This design was run with a modified .lib file in place of the original IHP SG13G2 PDK's. Gate delays, capacitances and power were changed (see the excerpt below), so these are not the results of the original IHP SG13G2. The PDK's .lef, .gds and wire RC files are unchanged.

### config.mk
export PLATFORM = ihp-sg13g2
export DESIGN_NAME = mem_arbiter_flat
export DESIGN_NICKNAME = d
export VERILOG_FILES = /design/src/rtl/mem_arbiter_if.sv /design/src/rtl/mem_arbiter.sv /design/src/flat_wrapper.sv
export SDC_FILE = /design/constraint.sdc
export NUM_CORES = 1
export LEC_CHECK = 0
export BUFFER_PORTS_ARGS = -buffer_cell sg13g2_buf_2
export CORE_MARGIN = 18
export CORE_UTILIZATION = 55
export DETAILED_ROUTE_END_ITERATION = 6
export GPL_TIMING_DRIVEN = 0
export LIB_FILES = /design/modified/sg13g2_stdcell_typ_1p20V_25C.lib
export PLACE_DENSITY = 0.87
export SLEW_MARGIN = 5
export SYNTH_ARGS = -nofsm -noshare
export SYNTH_HDL_FRONTEND = slang
export SYNTH_SLANG_ARGS = --single-unit
export TNS_END_PERCENT = 20
### constraint.sdc
create_clock -name clk -period 2.05 [get_ports clk]
set_clock_uncertainty 0.15 [all_clocks]
set_input_delay 0.41 -clock clk [delete_from_list [all_inputs] [get_ports clk]]
set_output_delay 0.41 -clock clk [all_outputs]
set_load 0.01 [all_outputs]
### src/rtl/mem_arbiter_if.sv
// Bundles the icache, dcache and line-RAM signals seen by the memory arbiter.
// The arbiter takes the slave view; the cache/RAM environment takes the master view.
interface mem_arbiter_if #(
   parameter int ADDR_W = 26,
   parameter int LINE_W = 128
);
   logic              ic_req;
   logic [ADDR_W-1:0] ic_addr;
   logic              ic_ready;
   logic [LINE_W-1:0] ic_rdata;
   logic              dc_req;
   logic              dc_we;
   logic [ADDR_W-1:0] dc_addr;
   logic [LINE_W-1:0] dc_wdata;
   logic              dc_ready;
   logic [LINE_W-1:0] dc_rdata;
   logic [ADDR_W-1:0] mem_rd_addr;
   logic [LINE_W-1:0] mem_rdata;
   logic [ADDR_W-1:0] mem_wr_addr;
   logic [LINE_W-1:0] mem_wdata;
   logic              mem_we;

   modport slave (
      input  ic_req, ic_addr, dc_req, dc_we, dc_addr, dc_wdata, mem_rdata,
      output ic_ready, ic_rdata, dc_ready, dc_rdata,
             mem_rd_addr, mem_wr_addr, mem_wdata, mem_we
   );

   modport master (
      output ic_req, ic_addr, dc_req, dc_we, dc_addr, dc_wdata, mem_rdata,
      input  ic_ready, ic_rdata, dc_ready, dc_rdata,
             mem_rd_addr, mem_wr_addr, mem_wdata, mem_we
   );
endinterface

### src/rtl/mem_arbiter.sv
// Arbitrates icache refills and dcache refills/writebacks onto a single-port line RAM,
// modelling a fixed access latency and answering the winner with a one-cycle ready pulse.
module mem_arbiter #(
   parameter int ADDR_W  = 26,
   parameter int LINE_W  = 128,
   parameter int LATENCY = 5
) (
   input  logic         clk,
   input  logic         reset,
   mem_arbiter_if.slave bus
);
   typedef enum logic [1:0] {IDLE, BUSY, RESP} state_t;
   typedef enum logic {GRANT_IC = 1'b0, GRANT_DC = 1'b1} grant_t;

   localparam logic [3:0] CNT_INIT = 4'(LATENCY - 1);

   state_t            state;
   grant_t            last_grant;
   grant_t            winner;
   grant_t            grant_sel;
   logic [3:0]        cnt;
   logic              lat_we;
   logic [ADDR_W-1:0] lat_addr;
   logic [LINE_W-1:0] lat_wdata;
   logic              grant_we;
   logic [ADDR_W-1:0] grant_addr;
   logic              ic_ready_q;
   logic              dc_ready_q;
   logic              mem_we_q;
   logic [LINE_W-1:0] ic_rdata_q;
   logic [LINE_W-1:0] dc_rdata_q;

   // On a tie the requester that did not win last time gets the port.
   always_comb begin
      grant_sel = GRANT_IC;
      if (bus.ic_req && bus.dc_req)
         grant_sel = (last_grant == GRANT_IC) ? GRANT_DC : GRANT_IC;
      else if (bus.dc_req)
         grant_sel = GRANT_DC;
   end

   assign grant_we   = (grant_sel == GRANT_DC) && bus.dc_we;
   assign grant_addr = (grant_sel == GRANT_DC) ? bus.dc_addr : bus.ic_addr;

   always_ff @(posedge clk) begin
      if (reset) begin
         state      <= IDLE;
         cnt        <= 4'd0;
         last_grant <= GRANT_IC;
         winner     <= GRANT_IC;
         lat_we     <= 1'b0;
         lat_addr   <= '0;
         lat_wdata  <= '0;
         mem_we_q   <= 1'b0;
         ic_ready_q <= 1'b0;
         dc_ready_q <= 1'b0;
         ic_rdata_q <= '0;
         dc_rdata_q <= '0;
      end else begin
         ic_ready_q <= 1'b0;
         dc_ready_q <= 1'b0;
         mem_we_q   <= 1'b0;
         case (state)
            IDLE: begin
               if (bus.ic_req || bus.dc_req) begin
                  winner     <= grant_sel;
                  last_grant <= grant_sel;
                  lat_we     <= grant_we;
                  lat_addr   <= grant_addr;
                  lat_wdata  <= (grant_sel == GRANT_DC) ? bus.dc_wdata : '0;
                  cnt        <= CNT_INIT;
                  // A single-cycle access writes in the very first BUSY cycle.
                  mem_we_q   <= (LATENCY == 1) && grant_we;
                  state      <= BUSY;
               end
            end
            BUSY: begin
               if (cnt == 4'd0) begin
                  if (!lat_we) begin
                     if (winner == GRANT_IC)
                        ic_rdata_q <= bus.mem_rdata;
                     else
                        dc_rdata_q <= bus.mem_rdata;
                  end
                  ic_ready_q <= (winner == GRANT_IC);
                  dc_ready_q <= (winner == GRANT_DC);
                  state      <= RESP;
               end else begin
                  cnt      <= cnt - 4'd1;
                  // mem_we is registered, so it is raised one cycle ahead of cnt reaching zero.
                  mem_we_q <= lat_we && (cnt == 4'd1);
               end
            end
            RESP:    state <= IDLE;
            default: state <= IDLE;
         endcase
      end
   end

   assign bus.ic_ready    = ic_ready_q;
   assign bus.dc_ready    = dc_ready_q;
   assign bus.ic_rdata    = ic_rdata_q;
   assign bus.dc_rdata    = dc_rdata_q;
   assign bus.mem_rd_addr = lat_addr;
   assign bus.mem_wr_addr = lat_addr;
   assign bus.mem_wdata   = lat_wdata;
   assign bus.mem_we      = mem_we_q;
endmodule

### src/flat_wrapper.sv
// flat-port wrapper written by rule: the top's interface ports become plain ports
module mem_arbiter_flat 
#(
   parameter int ADDR_W  = 26,
   parameter int LINE_W  = 128,
   parameter int LATENCY = 5
)
  (clk, reset, bus_ic_req, bus_ic_addr, bus_dc_req, bus_dc_we, bus_dc_addr, bus_dc_wdata, bus_mem_rdata, bus_ic_ready, bus_ic_rdata, bus_dc_ready, bus_dc_rdata, bus_mem_rd_addr, bus_mem_wr_addr, bus_mem_wdata, bus_mem_we);
  mem_arbiter_if #(.ADDR_W(ADDR_W), .LINE_W(LINE_W)) bus_i ();
  input  logic clk;
  input  logic reset;
  input wire logic [$bits(bus_i.ic_req)-1:0] bus_ic_req;
  input wire logic [$bits(bus_i.ic_addr)-1:0] bus_ic_addr;
  input wire logic [$bits(bus_i.dc_req)-1:0] bus_dc_req;
  input wire logic [$bits(bus_i.dc_we)-1:0] bus_dc_we;
  input wire logic [$bits(bus_i.dc_addr)-1:0] bus_dc_addr;
  input wire logic [$bits(bus_i.dc_wdata)-1:0] bus_dc_wdata;
  input wire logic [$bits(bus_i.mem_rdata)-1:0] bus_mem_rdata;
  output wire logic [$bits(bus_i.ic_ready)-1:0] bus_ic_ready;
  output wire logic [$bits(bus_i.ic_rdata)-1:0] bus_ic_rdata;
  output wire logic [$bits(bus_i.dc_ready)-1:0] bus_dc_ready;
  output wire logic [$bits(bus_i.dc_rdata)-1:0] bus_dc_rdata;
  output wire logic [$bits(bus_i.mem_rd_addr)-1:0] bus_mem_rd_addr;
  output wire logic [$bits(bus_i.mem_wr_addr)-1:0] bus_mem_wr_addr;
  output wire logic [$bits(bus_i.mem_wdata)-1:0] bus_mem_wdata;
  output wire logic [$bits(bus_i.mem_we)-1:0] bus_mem_we;
  assign bus_i.ic_req = bus_ic_req;
  assign bus_i.ic_addr = bus_ic_addr;
  assign bus_i.dc_req = bus_dc_req;
  assign bus_i.dc_we = bus_dc_we;
  assign bus_i.dc_addr = bus_dc_addr;
  assign bus_i.dc_wdata = bus_dc_wdata;
  assign bus_i.mem_rdata = bus_mem_rdata;
  assign bus_ic_ready = bus_i.ic_ready;
  assign bus_ic_rdata = bus_i.ic_rdata;
  assign bus_dc_ready = bus_i.dc_ready;
  assign bus_dc_rdata = bus_i.dc_rdata;
  assign bus_mem_rd_addr = bus_i.mem_rd_addr;
  assign bus_mem_wr_addr = bus_i.mem_wr_addr;
  assign bus_mem_wdata = bus_i.mem_wdata;
  assign bus_mem_we = bus_i.mem_we;
  mem_arbiter #(.ADDR_W(ADDR_W), .LINE_W(LINE_W), .LATENCY(LATENCY)) u_core (.clk(clk), .reset(reset), .bus(bus_i));
endmodule
### ihp-sg13g2_excerpts/config.mk
# Excerpt of ihp-sg13g2/config.mk
# The design's config.mk overrides what is set with ?=.
export DONT_USE_CELLS += \
sg13g2_lgcp_1 \
sg13g2_sighold \
sg13g2_slgcp_1 \
sg13g2_dfrbp_2
export IO_PLACER_V ?= Metal2
export IO_PLACER_H ?= Metal3
export CORE_MARGIN ?= 17.5
export PLACE_DENSITY ?= 0.65
export MIN_ROUTING_LAYER    ?= Metal2
export MAX_ROUTING_LAYER    ?= Metal5
### ihp-sg13g2_excerpts/tech.lef
# Excerpt of ihp-sg13g2/lef/sg13g2_tech.lef
LAYER Metal1
  TYPE ROUTING ;
  DIRECTION HORIZONTAL ;
  PITCH 0.42 ;
  WIDTH 0.16 ;
END Metal1
LAYER Metal2
  TYPE ROUTING ;
  DIRECTION VERTICAL ;
  PITCH 0.48 ;
  WIDTH 0.20 ;
END Metal2
LAYER Metal3
  TYPE ROUTING ;
  DIRECTION HORIZONTAL ;
  PITCH 0.42 ;
  WIDTH 0.20 ;
END Metal3
LAYER Metal4
  TYPE ROUTING ;
  DIRECTION VERTICAL ;
  PITCH 0.48 ;
  WIDTH 0.20 ;
END Metal4
LAYER Metal5
  TYPE ROUTING ;
  DIRECTION HORIZONTAL ;
  PITCH 0.42 ;
  WIDTH 0.20 ;
END Metal5
# Excerpt of ihp-sg13g2/lef/sg13g2_stdcell.lef
SITE CoreSite
  CLASS CORE ;
  SIZE 0.48 BY 3.78 ;
END CoreSite
### ihp-sg13g2_excerpts/setRC.tcl
# Excerpt of ihp-sg13g2/setRC.tcl
# Resistance in kohm and capacitance in pF, per um of wire. Final timing uses extracted values instead.
set_layer_rc -layer Metal2 -resistance 2.53519E-03 -capacitance 1.69121E-04
set_layer_rc -layer Metal3 -resistance 1.54329E-03 -capacitance 1.82832E-04
set_layer_rc -layer Metal4 -resistance 6.31424E-04 -capacitance 1.66454E-04
set_layer_rc -layer Metal5 -resistance 6.84051E-04 -capacitance 8.57431E-05
set_wire_rc -signal -resistance 2.07259E-03 -capacitance 1.73072E-04
set_wire_rc -clock -resistance 2.48603E-03 -capacitance 1.44812E-04
### ihp-sg13g2_excerpts/modified/cells.lib
/* Modified .lib (not the original IHP SG13G2 values) */
/* Excerpt of the modified library that the flow read. Cells: for some kinds of gate, the type with
   the most instances after synthesis (run 1). It also covers part of the worst setup path after
   synthesis (run 1). Delay tables are given for some arcs of that path, cut to the rows and columns
   near its slews and loads. Where several tables fit an arc's edges, the slowest sets its delay;
   tables that set no delay on this path are left out. Further tables are examples, with their first
   few index points only. Everything else is left out. */
/* /design/modified/sg13g2_stdcell_typ_1p20V_25C.lib (modified) */
library (sg13g2_stdcell_typ_1p20V_25C) {
  delay_model : table_lookup;
  capacitive_load_unit (1,pf);
  leakage_power_unit : "1pW";
  time_unit : "1ns";
  voltage_unit : "1V";
  nom_voltage : 1.2;
  power_lut_template (POWER_7x7ds1) {
    variable_1 : input_transition_time;
    variable_2 : total_output_net_capacitance;
  }
  lu_table_template (TIMING_DELAY_7x7ds1) {
    variable_1 : input_net_transition;
    variable_2 : total_output_net_capacitance;
  }
  power_lut_template (passive_POWER_7x1ds1) {
    variable_1 : input_transition_time;
  }
  cell (sg13g2_a221oi_1) {
    area : 14.5152;
    cell_leakage_power : 249.412;
    pin (Y) {
      direction : "output";
      function : "!((A1*A2)+(B1*B2)+C1)";
      timing () {
        related_pin : "A1";
        timing_sense : negative_unate;
        timing_type : combinational;
        cell_rise (TIMING_DELAY_7x7ds1) {
          index_1 ("0.0186, 0.0966, 0.174");
          index_2 ("0.001, 0.0234, 0.039");
          values ( \
            "0.0832962, 0.239733, 0.347038", \
            "0.105407, 0.263484, 0.371056", \
            "0.120753, 0.281387, 0.389188" \
          );
        }
      }
    }
    pin (A1) {
      direction : "input";
      capacitance : 0.00364886;
    }
    pin (A2) {
      direction : "input";
      capacitance : 0.00369304;
    }
    pin (B1) {
      direction : "input";
      capacitance : 0.00359717;
    }
    pin (B2) {
      direction : "input";
      capacitance : 0.00371533;
    }
    pin (C1) {
      direction : "input";
      capacitance : 0.00351276;
    }
  }
  cell (sg13g2_and2_1) {
    area : 9.072;
    cell_leakage_power : 170.636;
    pin (X) {
      direction : "output";
      function : "(A*B)";
      timing () {
        related_pin : "A";
        timing_sense : positive_unate;
        timing_type : combinational;
        cell_rise (TIMING_DELAY_7x7ds1) {
          index_1 ("0.0186, 0.0966, 0.174");
          index_2 ("0.001, 0.0234, 0.039");
          values ( \
            "0.0603307, 0.122925, 0.162694", \
            "0.0896234, 0.153103, 0.192804", \
            "0.108846, 0.173077, 0.212984" \
          );
        }
      }
    }
    pin (A) {
      direction : "input";
      capacitance : 0.00231373;
    }
    pin (B) {
      direction : "input";
      capacitance : 0.00230787;
    }
  }
  cell (sg13g2_buf_1) {
    area : 7.2576;
    cell_leakage_power : 214.015;
    pin (X) {
      direction : "output";
      function : "A";
    }
    pin (A) {
      direction : "input";
      capacitance : 0.00244446;
    }
  }
  cell (sg13g2_buf_16) {
    area : 45.36;
    pin (X) {
      direction : "output";
      function : "A";
      timing () {
        related_pin : "A";
        timing_sense : positive_unate;
        timing_type : combinational;
        cell_rise (TIMING_DELAY_7x7ds1) {
          index_1 ("0.0186, 0.0966, 0.174");
          index_2 ("0.001, 0.3744");
          values ( \
            "0.0341415, 0.0792646", \
            "0.0571021, 0.102953", \
            "0.0719959, 0.119077" \
          );
        }
      }
    }
    pin (A) {
      direction : "input";
      capacitance : 0.0184139;
    }
  }
  cell (sg13g2_buf_4) {
    area : 14.5152;
    pin (X) {
      direction : "output";
      function : "A";
      timing () {
        related_pin : "A";
        timing_sense : positive_unate;
        timing_type : combinational;
        cell_rise (TIMING_DELAY_7x7ds1) {
          index_1 ("0.0186, 0.0966, 0.174, 0.3294");
          index_2 ("0.001, 0.0936");
          values ( \
            "0.0432262, 0.0893479", \
            "0.0686628, 0.115506", \
            "0.0866621, 0.135014", \
            "0.11347, 0.165095" \
          );
        }
      }
    }
    pin (A) {
      direction : "input";
      capacitance : 0.00399832;
    }
  }
  cell (sg13g2_dfrbpq_1) {
    area : 48.9888;
    cell_leakage_power : 913.824;
    pin (Q) {
      direction : "output";
      function : "IQ";
      timing () {
        related_pin : "CLK";
        timing_sense : non_unate;
        timing_type : rising_edge;
        cell_fall (TIMING_DELAY_7x7ds1) {
          index_1 ("0.0186, 0.0966");
          index_2 ("0.001, 0.0234");
          values ( \
            "0.182056, 0.246759", \
            "0.226435, 0.291287" \
          );
        }
      }
    }
    pin (CLK) {
      direction : "input";
      capacitance : 0.00329592;
      internal_power () {
        rise_power (passive_POWER_7x1ds1) {
          index_1 ("0.0186, 0.0966, 0.174");
          values ( \
            "0.0117096, 0.0113001, 0.0113281" \
          );
        }
      }
    }
    pin (D) {
      direction : "input";
      capacitance : 0.00168935;
    }
    pin (RESET_B) {
      direction : "input";
      capacitance : 0.00605313;
    }
    ff (IQ,IQN) {
      clear : "RESET_B'";
      clocked_on : "CLK";
      next_state : "D";
    }
  }
  cell (sg13g2_inv_1) {
    area : 5.4432;
    cell_leakage_power : 100.175;
    pin (Y) {
      direction : "output";
      function : "!(A)";
      timing () {
        related_pin : "A";
        timing_sense : negative_unate;
        timing_type : combinational;
        cell_rise (TIMING_DELAY_7x7ds1) {
          index_1 ("0.0186, 0.0966");
          index_2 ("0.001, 0.0234");
          values ( \
            "0.0183026, 0.0755582", \
            "0.0354517, 0.113367" \
          );
        }
      }
    }
    pin (A) {
      direction : "input";
      capacitance : 0.00344094;
    }
  }
  cell (sg13g2_mux2_1) {
    area : 18.144;
    cell_leakage_power : 522.239;
    pin (X) {
      direction : "output";
      function : "(!S*A0)+(S*A1)";
      timing () {
        related_pin : "S";
        timing_sense : negative_unate;
        timing_type : combinational;
        when : "(A0 * !A1)";
        cell_fall (TIMING_DELAY_7x7ds1) {
          index_1 ("0.0186, 0.0966");
          index_2 ("0.001, 0.0234");
          values ( \
            "0.130291, 0.192403", \
            "0.161672, 0.223717" \
          );
        }
      }
      internal_power () {
        related_pin : "S";
        rise_power (POWER_7x7ds1) {
          index_1 ("0.0186, 0.0966");
          index_2 ("0.001, 0.0234");
          values ( \
            "0.00780602, 0.00813334", \
            "0.00772747, 0.00803819" \
          );
        }
      }
    }
    pin (A0) {
      direction : "input";
      capacitance : 0.00247469;
    }
    pin (A1) {
      direction : "input";
      capacitance : 0.0025673;
    }
    pin (S) {
      direction : "input";
      capacitance : 0.00449478;
    }
  }
  cell (sg13g2_nand4_1) {
    area : 10.8864;
    cell_leakage_power : 136.442;
    pin (Y) {
      direction : "output";
      function : "!(A*B*C*D)";
      timing () {
        related_pin : "A";
        timing_sense : negative_unate;
        timing_type : combinational;
        cell_rise (TIMING_DELAY_7x7ds1) {
          index_1 ("0.0186, 0.0966");
          index_2 ("0.001, 0.0234");
          values ( \
            "0.024529, 0.0816772", \
            "0.0472728, 0.120598" \
          );
        }
      }
    }
    pin (A) {
      direction : "input";
      capacitance : 0.00241167;
    }
    pin (B) {
      direction : "input";
      capacitance : 0.00252869;
    }
    pin (C) {
      direction : "input";
      capacitance : 0.00254442;
    }
    pin (D) {
      direction : "input";
      capacitance : 0.00251945;
    }
  }
  cell (sg13g2_nor2b_1) {
    area : 9.072;
    cell_leakage_power : 144.586;
    pin (Y) {
      direction : "output";
      function : "!(A+!B_N)";
      internal_power () {
        related_pin : "B_N";
        rise_power (POWER_7x7ds1) {
          index_1 ("0.0186, 0.0966");
          index_2 ("0.001, 0.0234, 0.039");
          values ( \
            "0.00467145, 0.00485052, 0.00483774", \
            "0.00456478, 0.004794, 0.0048943" \
          );
        }
      }
    }
    pin (A) {
      direction : "input";
      capacitance : 0.00309889;
    }
    pin (B_N) {
      direction : "input";
      capacitance : 0.00240189;
    }
  }
  cell (sg13g2_nor4_2) {
    area : 21.7728;
    pin (Y) {
      direction : "output";
      function : "!(A+B+C+D)";
      timing () {
        related_pin : "C";
        timing_sense : negative_unate;
        timing_type : combinational;
        cell_rise (TIMING_DELAY_7x7ds1) {
          index_1 ("0.0186, 0.0966");
          index_2 ("0.001, 0.0468");
          values ( \
            "0.0942343, 0.377501", \
            "0.11862, 0.404408" \
          );
        }
      }
    }
    pin (A) {
      direction : "input";
      capacitance : 0.00610441;
    }
    pin (B) {
      direction : "input";
      capacitance : 0.00606019;
    }
    pin (C) {
      direction : "input";
      capacitance : 0.00601238;
    }
    pin (D) {
      direction : "input";
      capacitance : 0.00586601;
    }
  }
  cell (sg13g2_o21ai_1) {
    area : 9.072;
    cell_leakage_power : 297.604;
    pin (Y) {
      direction : "output";
      function : "!((A1+A2)*B1)";
      timing () {
        related_pin : "A1";
        timing_sense : negative_unate;
        timing_type : combinational;
        cell_rise (TIMING_DELAY_7x7ds1) {
          index_1 ("0.0186, 0.0966");
          index_2 ("0.001, 0.0234");
          values ( \
            "0.0588205, 0.196792", \
            "0.0839065, 0.225308" \
          );
        }
      }
    }
    pin (A1) {
      direction : "input";
      capacitance : 0.0032704;
    }
    pin (A2) {
      direction : "input";
      capacitance : 0.00324038;
    }
    pin (B1) {
      direction : "input";
      capacitance : 0.00311334;
    }
  }
  cell (sg13g2_or2_1) {
    area : 9.072;
    cell_leakage_power : 221.747;
    pin (X) {
      direction : "output";
      function : "(A+B)";
    }
    pin (A) {
      direction : "input";
      capacitance : 0.00261688;
    }
    pin (B) {
      direction : "input";
      capacitance : 0.00243495;
    }
  }
  cell (sg13g2_or4_2) {
    area : 16.3296;
    pin (X) {
      direction : "output";
      function : "(A+B+C+D)";
      timing () {
        related_pin : "A";
        timing_sense : positive_unate;
        timing_type : combinational;
        cell_fall (TIMING_DELAY_7x7ds1) {
          index_1 ("0.0186, 0.0966, 0.174");
          index_2 ("0.001, 0.0468");
          values ( \
            "0.261826, 0.380848", \
            "0.291407, 0.410215", \
            "0.313464, 0.43265" \
          );
        }
      }
    }
    pin (A) {
      direction : "input";
      capacitance : 0.002722;
    }
    pin (B) {
      direction : "input";
      capacitance : 0.00264484;
    }
    pin (C) {
      direction : "input";
      capacitance : 0.00261131;
    }
    pin (D) {
      direction : "input";
      capacitance : 0.00252074;
    }
  }
  cell (sg13g2_tiehi) {
    area : 7.2576;
    cell_leakage_power : 66.1954;
    pin (L_HI) {
      direction : "output";
      function : "1";
    }
  }
}
# results with the modified .lib
## The excerpt's cells in the synthesized netlist (run 1)

Cells by type:

| cell | count | total area (um^2) |
|---|---|---|
| dfrbpq_1 | 421 | 20624.3 |
| nor2b_1 | 387 | 3510.9 |
| mux2_1 | 256 | 4644.9 |
| o21ai_1 | 160 | 1451.5 |
| inv_1 | 158 | 860.0 |
| buf_1 | 146 | 1059.6 |
| nand4_1 | 130 | 1415.2 |
| a221oi_1 | 52 | 754.8 |
| and2_1 | 28 | 254.0 |
| buf_4 | 13 | 188.7 |
| buf_16 | 12 | 544.3 |
| or2_1 | 4 | 36.3 |
| nor4_2 | 2 | 43.5 |
| or4_2 | 1 | 16.3 |
| tiehi | 1 | 7.3 |
| types not in the excerpt (12) | 44 | 480.8 |
| all cells | 1815 | 35892.4 |

## Cell delays on the worst setup path before layout (run 1)

Ideal clock, no wire load.

| start of the path | value |
|---|---|
| kind | register to register |
| clock arrival at the launching flip-flop | 0.0000 ns |

Arc by arc:

| cell | arc | transitions | slew at the input (ns) | fanout | load (pF) | arc delay (ns) |
|---|---|---|---|---|---|---|
| dfrbpq_1 | CLK->Q | rise->fall | 0.0000 | 1 | 0.0091 | 0.1948 |
| buf_8 | A->X | fall->fall | 0.0445 | 5 | 0.0194 | 0.0500 |
| or4_2 | A->X | fall->fall | 0.0145 | 3 | 0.0116 | 0.2878 |
| nor4_2 | C->Y | fall->rise | 0.0752 | 1 | 0.0042 | 0.1316 |
| buf_4 | A->X | rise->rise | 0.1048 | 4 | 0.0563 | 0.0986 |
| buf_16 | A->X | rise->rise | 0.0449 | 8 | 0.1498 | 0.0600 |
| buf_16 | A->X | rise->rise | 0.0314 | 10 | 0.0454 | 0.0433 |
| mux2_1 | S->X | rise->fall | 0.0157 | 1 | 0.0017 | 0.1311 |

| at the end point | value |
|---|---|
| arrival time | 0.9972 ns |
| required time | 1.7568 ns |
| slack | 0.7596 ns |

# results with the modified .lib
==> qor.yml, run 1 <==
hold_path:
  timing.hold.worst.class: "flop to flop"
drt:
  metal3_length_mm: 48.9
  drc: 0
  wl_per_cell_um: 34.5
  routed_wl_mm: 110
  dr_wl_metal4_mm: 6.86
  drt_iter0_drc: 1593
  metal2_length_mm: 53.8
  via_per_inst: 5.71
  vias: 18280
  ant_nets: 0
  top_layer: "Metal5"
  dr.pass1.iters: 5
floorplan:
  die_x_um: 291
  die_area_um2: 84900
  initial_core_util_pct: 55.6
  rows: 67
  io_pins: 752
  core_um2: 64600
  n_tap_cell: 0
  die_h_um: 291
timing:
  rsz0062_at_grt: "no"
  timing.hold.ws_ns: 0.175
  period_needed_ns: 1.75
  drv_slew: 0
  finalSetupViolations: 0
  timing.setup.tns_ns: 0
  timing.fmax_mhz: 570
  timing.final.crit_share_pct: 85.5
  worst_slew_pin_slew_ns: 0.234
  drv_fanout: 0
  slew_headroom_pct: 90.7
  hold_violations: 0
placed_design:
  post_dp_cell_area_um2: 46800
  numPortBuffers: 748
  hpwl_mm: 91.4
  routabilityCongestion: 0.683
critical_path:
  cp_data_required_time_ns: 1.95
  cp_cell_sequence: "buf_8 -> or4_2 -> nor4_2 -> buf_4 -> buf_16 -> buf_1 -> buf_16 -> buf_1 -> mux2_1"
  worstPathMaxFanout: 8
  path_buf_inv: 6
  path_class: "flop to flop"
  cp.arrival_ns: 1.66
  max_stage_delay_ns: 0.30
  start_kind: "flop"
  endpoint_kind: "flop"
  critPathTopFamily: "buffers and inverters"
  cpMaxStageDelayCell: "or4_2"
finish:
  final_common_cell: "buf_2"
  fillers: 2459
  final_area_um2: 49600
  multi_input_area_um2: 12300
  finalNetCount: 3510
  area_growth_pct: 38.2
  antennaDiodeCount: 0
  drive_gt1_share_pct: 27.0
  regArea_um2: 20600
  layout_common_cells: "buf_2, dfrbpq_1, tiehi"
power_and_ir_drop:
  leakage_nw: 2000
  power_density_nw_per_um2: 493
  vdd_ir_drop_max_mv: 7.86
clock_tree:
  cts_num_sinks: 421
  cts_hold_repair.buffers: 0
  cts_resized: 0
  cts_buffers: 62
  root_buffer: "buf_8"
  clk_pin_slew_worst_paths_ns: 0.02
  cts_tree: "done"
  postCtsSetupBuffers: 0
  cts_htree_levels: 3
  ctsLongestPathBuffers: 3
  clock_latency_ns: 0.20
job:
  drv_cap: 0
logic_synthesis:
  syn_inst: 1815
  synth_area_um2: 35900
  synth_cell_types: 27
  yosysWarningCount: 1
  synth_seq_cells: 421
  seq_area_frac_synth_pct: 57.5
  synth_ff_type: "dfrbpq_1"
  avgSynthCellArea_um2: 19.8
run_status:
  status: "finished clean"
global_routing:
  grtUsageTotal_pct: 16.3
  grt_max_degree: 9
  grt_first_pass_wirelength_mm: 155
  grt_antenna_before_repair: 0
  grt_overflow: 0
  first_global_vias: 18405
## path summary, 6_finish.rpt
path	endpoint	slack (ns)	cells past startpoint	from
worst min register to register	u_core.bus.mem_wdata[87]	0.18	2	u_core.bus.mem_wdata[87]
worst max-delay path	u_core.bus.ic_rdata[64]	0.30	9	u_core.cnt[3]
worst min-delay path	u_core.bus.mem_wdata[87]	0.18	2	u_core.bus.mem_wdata[87]
worst max register to register	u_core.bus.ic_rdata[64]	0.30	9	u_core.cnt[3]
## synthesized netlist by cell type (4+ instances only)
cell | n | area [µm²]
nand2_1 | 4 | 29.0
dfrbpq_1 | 421 | 20600
inv_1 | 158 | 860
and2_1 | 28 | 254
buf_4 | 13 | 189
buf_8 | 5 | 118
buf_2 | 17 | 154
a221oi_1 | 52 | 755
mux2_1 | 256 | 4640
buf_16 | 12 | 544
or2_1 | 4 | 36.3
nand4_1 | 130 | 1420
buf_1 | 146 | 1060
o21ai_1 | 160 | 1450
nor2b_1 | 387 | 3510
nor3_1 | 4 | 36.3
## kinds of logic (layout without fill, tap and decap cells)
kind of cell / Yosys count / count (layout) / synth area share (%)
AO/OA/AOI/OAI: 218 / 218 / 6.32
buffers and inverters: 351 / 1315 / 8.15
flip-flops: 421 / 421 / 57.5
multiplexers: 256 / 256 / 12.9
other: 1 / 421 / 0.0202
AND/OR/NAND/NOR: 568 / 568 / 15.1
## state kept, by name, summed over array words and instances (netlist names)
name	cells
u_core.state	2
u_core.bus.ic_ready	1
u_core.bus.mem_wdata	128
u_core.bus.dc_ready	1
u_core.bus.ic_rdata	128
u_core.cnt	4
u_core.bus.dc_rdata	128
u_core.lat_we	1
u_core.bus.mem_rd_addr	26
u_core.bus.mem_we	1
u_core.last_grant	1
## final cells by class
cell class,count,share of cell area [%]
flip-flops and latches,421,41.6
multi-input cells,1042,24.9
repair buffers,898,15.9
tie cells,421,6.16
clock buffers,66,5.60
plain buffers,193,4.16
inverters,158,1.73
## metrics by stage
step / utilization (%) / setup slack (ns) / std cells / power, mW
3_5_place_dp: 72.5 / 0.297 / 3133 / 16.2
5_1_grt: 76.8 / 0.239 / 3199 / 24.9
6_report: 76.8 / 0.297 / 3199 / 24.4
2_1_floorplan: - / 0.760 / 2235 / 14.7
4_1_cts: 76.8 / 0.296 / 3199 / 24.3
3_3_place_gp: 70.8 / 0.605 / 2983 / 16.0
## routing by layer
metal   track usage (%)  vias up
Metal4             1.95       35
Metal5            0.368        -
Metal2             39.1     8618
Metal1                -     8807
Metal3             25.4      820
## power by group
| part | total (mW) | internal, mW | switching [mW] |
|---|---|---|---|
| Combinational | 3.30 | 1.67 | 1.63 |
| Sequential | 13.0 | 12.7 | 0.246 |
| Clock | 8.16 | 5.50 | 2.65 |
## worst min-delay path: cells and delay by family, from the launching register on
kind                   cells  cell delay (ns)
DFF                        1             0.20
buffers and inverters      1             0.04
AOI/OAI and AO/OA          1             0.05
(Power assumes the default switching activity.)
==> run 2, diff against run 1 <==
- SETUP_SLACK_MARGIN: unset -> 0.3
# results with the modified .lib
==> qor.yml, run 2 (same netlist as run 1, synthesis figures left out) <==
global_routing:
  grt_overflow: 0  # unchanged
  grt_first_pass_wirelength_mm: 155  # unchanged
  grtUsageTotal_pct: 16.3  # unchanged
  first_global_vias: 18405  # unchanged
  grt_max_degree: 9  # unchanged
  grt_antenna_before_repair: 0  # unchanged
critical_path:
  cp.arrival_ns: 1.56  # -0.10 ns
  worstPathMaxFanout: 8  # unchanged
  rrSetupSlack_ns: 0.39  # +0.10 ns
  r2r-start: "u_core.cnt[3]"
  cp_data_required_time_ns: 1.95  # about the same
  reg2reg_to: "u_core.bus.ic_rdata[64]"
  path_class: "flop to flop"
  r2r.worst_path.cells: 9  # unchanged
  start_kind: "flop"
  endpoint_kind: "flop"
  crit_start: "u_core.cnt[3]"
timing:
  timing.final.crit_share_pct: 80.8  # -4.7 points
  finalSetupViolations: 0  # unchanged
  drv_fanout: 0  # unchanged
  hold_violations: 0  # unchanged
  timing.setup.tns_ns: 0  # unchanged
  rsz0062_at_grt: "no"
  timing.fmax_mhz: 603  # +5.8%
  slew_headroom_pct: 92.6  # +1.9 points
  drv_slew: 0  # unchanged
  period_needed_ns: 1.66  # -0.0958 ns
  worst_slew_pin_slew_ns: 0.187  # -0.0476 ns
clock_tree:
  cts_htree_levels: 3  # unchanged
  clk_pin_slew_worst_paths_ns: 0.02  # about the same
  root_buffer: "buf_8"
  cts_num_sinks: 421  # unchanged
  ctsLongestPathBuffers: 3  # unchanged
  clock_latency_ns: 0.20  # about the same
  cts_buffers: 62  # unchanged
  cts_tree: "done"
  postCtsSetupBuffers: 0  # unchanged
finish:
  multi_input_area_um2: 12300  # unchanged
  fillers: 2458  # -0.041%
  finish.utilization_pct: 76.8  # about the same
  area_growth_pct: 38.2  # about the same
  final_common_cell: "buf_2"
  regArea_um2: 20600  # unchanged
  drive_gt1_share_pct: 27.0  # +0.031 points
  antennaDiodeCount: 0  # unchanged
  layout_common_cells: "buf_2, dfrbpq_1, tiehi"
  finalNetCount: 3510  # unchanged
placed_design:
  numPortBuffers: 748  # unchanged
  routabilityCongestion: 0.683  # unchanged
  hpwl_mm: 91.4  # unchanged
floorplan:
  initial_core_util_pct: 55.6  # unchanged
  die_area_um2: 84900  # unchanged
  die_x_um: 291  # unchanged
  n_tap_cell: 0  # unchanged
  rows: 67  # unchanged
  io_pins: 752  # unchanged
  core_um2: 64600  # unchanged
  die_h_um: 291  # unchanged
power_and_ir_drop:
  vdd_ir_drop_max_mv: 7.07  # -10%
  combPwrFrac_pct: 13.5  # about the same
  intPower_mw: 19.9  # about the same
  p_seq_share_pct: 53.1  # about the same
  sw_frac_of_total_pct: 18.5  # about the same
  power_density_nw_per_um2: 492  # about the same
  power_switching_mw: 4.52  # about the same
  pwr-share-clk_pct: 33.4  # about the same
  leakage_nw: 2000  # about the same
hold_path:
  worstHoldStart: "u_core.bus.mem_wdata[87]"
  timing.hold.worst.class: "flop to flop"
  hold_depth: 2  # unchanged
  hold_end: "u_core.bus.mem_wdata[87]"
drt:
  drt_iter0_drc: 1585  # -0.50%
  ant_nets: 0  # unchanged
  dr.pass1.iters: 5  # unchanged
  vias: 18281  # +0.0055%
  via_per_inst: 5.71  # about the same
  routed_wl_mm: 110  # about the same
  dr_wl_metal4_mm: 6.84  # -0.25%
  drc: 0  # unchanged
  wl_per_cell_um: 34.5  # about the same
  metal3_length_mm: 48.9  # about the same
  metal2_length_mm: 53.8  # about the same
job:
  drv_cap: 0  # unchanged
run_status:
  status: "finished clean"
-- run 2: through the flow --
| step | hold slack (ns) | worst slack (ns) | cells | cell area [µm²] | power [mW] |
|---|---|---|---|---|---|
| 3_3_place_gp | 0.166 | 0.605 | 2983 | 45700 | 16.0 |
| 2_1_floorplan | 0.166 | 0.760 | 2235 | 38900 | 14.7 |
| 4_1_cts | 0.172 | 0.388 | 3199 | 49600 | 24.3 |
| 6_report | 0.175 | 0.393 | 3199 | 49600 | 24.4 |
| 5_1_grt | 0.176 | 0.336 | 3199 | 49600 | 24.9 |
| 3_5_place_dp | 0.168 | 0.297 | 3133 | 46800 | 16.2 |
-- run 2: worst max-delay path by stage --
| stage | endpoint | slack (ns) | cells past startpoint |
|---|---|---|---|
| floorplan | u_core.bus.ic_rdata[0] | 0.76 | 7 |
| global placement | u_core.bus.dc_rdata[90] | 0.60 | 6 |
| detailed placement | u_core.bus.ic_rdata[65] | 0.30 | 9 |
| CTS | u_core.bus.ic_rdata[64] | 0.39 | 9 |
| global route | u_core.bus.ic_rdata[66] | 0.34 | 9 |
| finish | u_core.bus.ic_rdata[64] | 0.39 | 9 |
-- run 2: layout make-up --
type / count / area share [%]
buffer: 193 / 4.16
multi-input combinational: 1042 / 24.9
tie: 421 / 6.16
timing repair buffer: 898 / 15.9
clock buffer: 66 / 5.60
inverter: 158 / 1.73
sequential: 421 / 41.6
-- run 2: timing repair --
item	4_1_cts	5_1_grt
setup endpoints to repair	1	0
gates resized for setup	1	0
hold buffers	0	0
-- run 2: power groups by stage --
stage                     clock network [mW]  registers, mW  logic, mW
after detailed placement                   0           13.0       3.22
after global placement                     0           13.0       2.99
after global routing                    8.42           13.0       3.49
after CTS                               8.13           13.0       3.24
final                                   8.15           13.0       3.30
after floorplan                            0           13.1       1.63
-- run 2: routing by layer --
layer | track usage [%] | part of all wire [%] | vias up
Metal1 | - | - | 8804
Metal2 | 39.1 | 49 | 8624
Metal3 | 25.4 | 44 | 818
Metal4 | 1.95 | 6.2 | 35
Metal5 | 0.368 | 0.62 | -
-- run 2: worst max-delay path, stage by stage, from the launching register on --
cell and delay, ns:
dfrbpq_1 0.21, buf_8 0.05, or4_2 0.30, nor4_2 0.15, buf_4 0.11, buf_16 0.05, buf_2 0.11, buf_16 0.06
buf_1 0.12, mux2_1 0.19
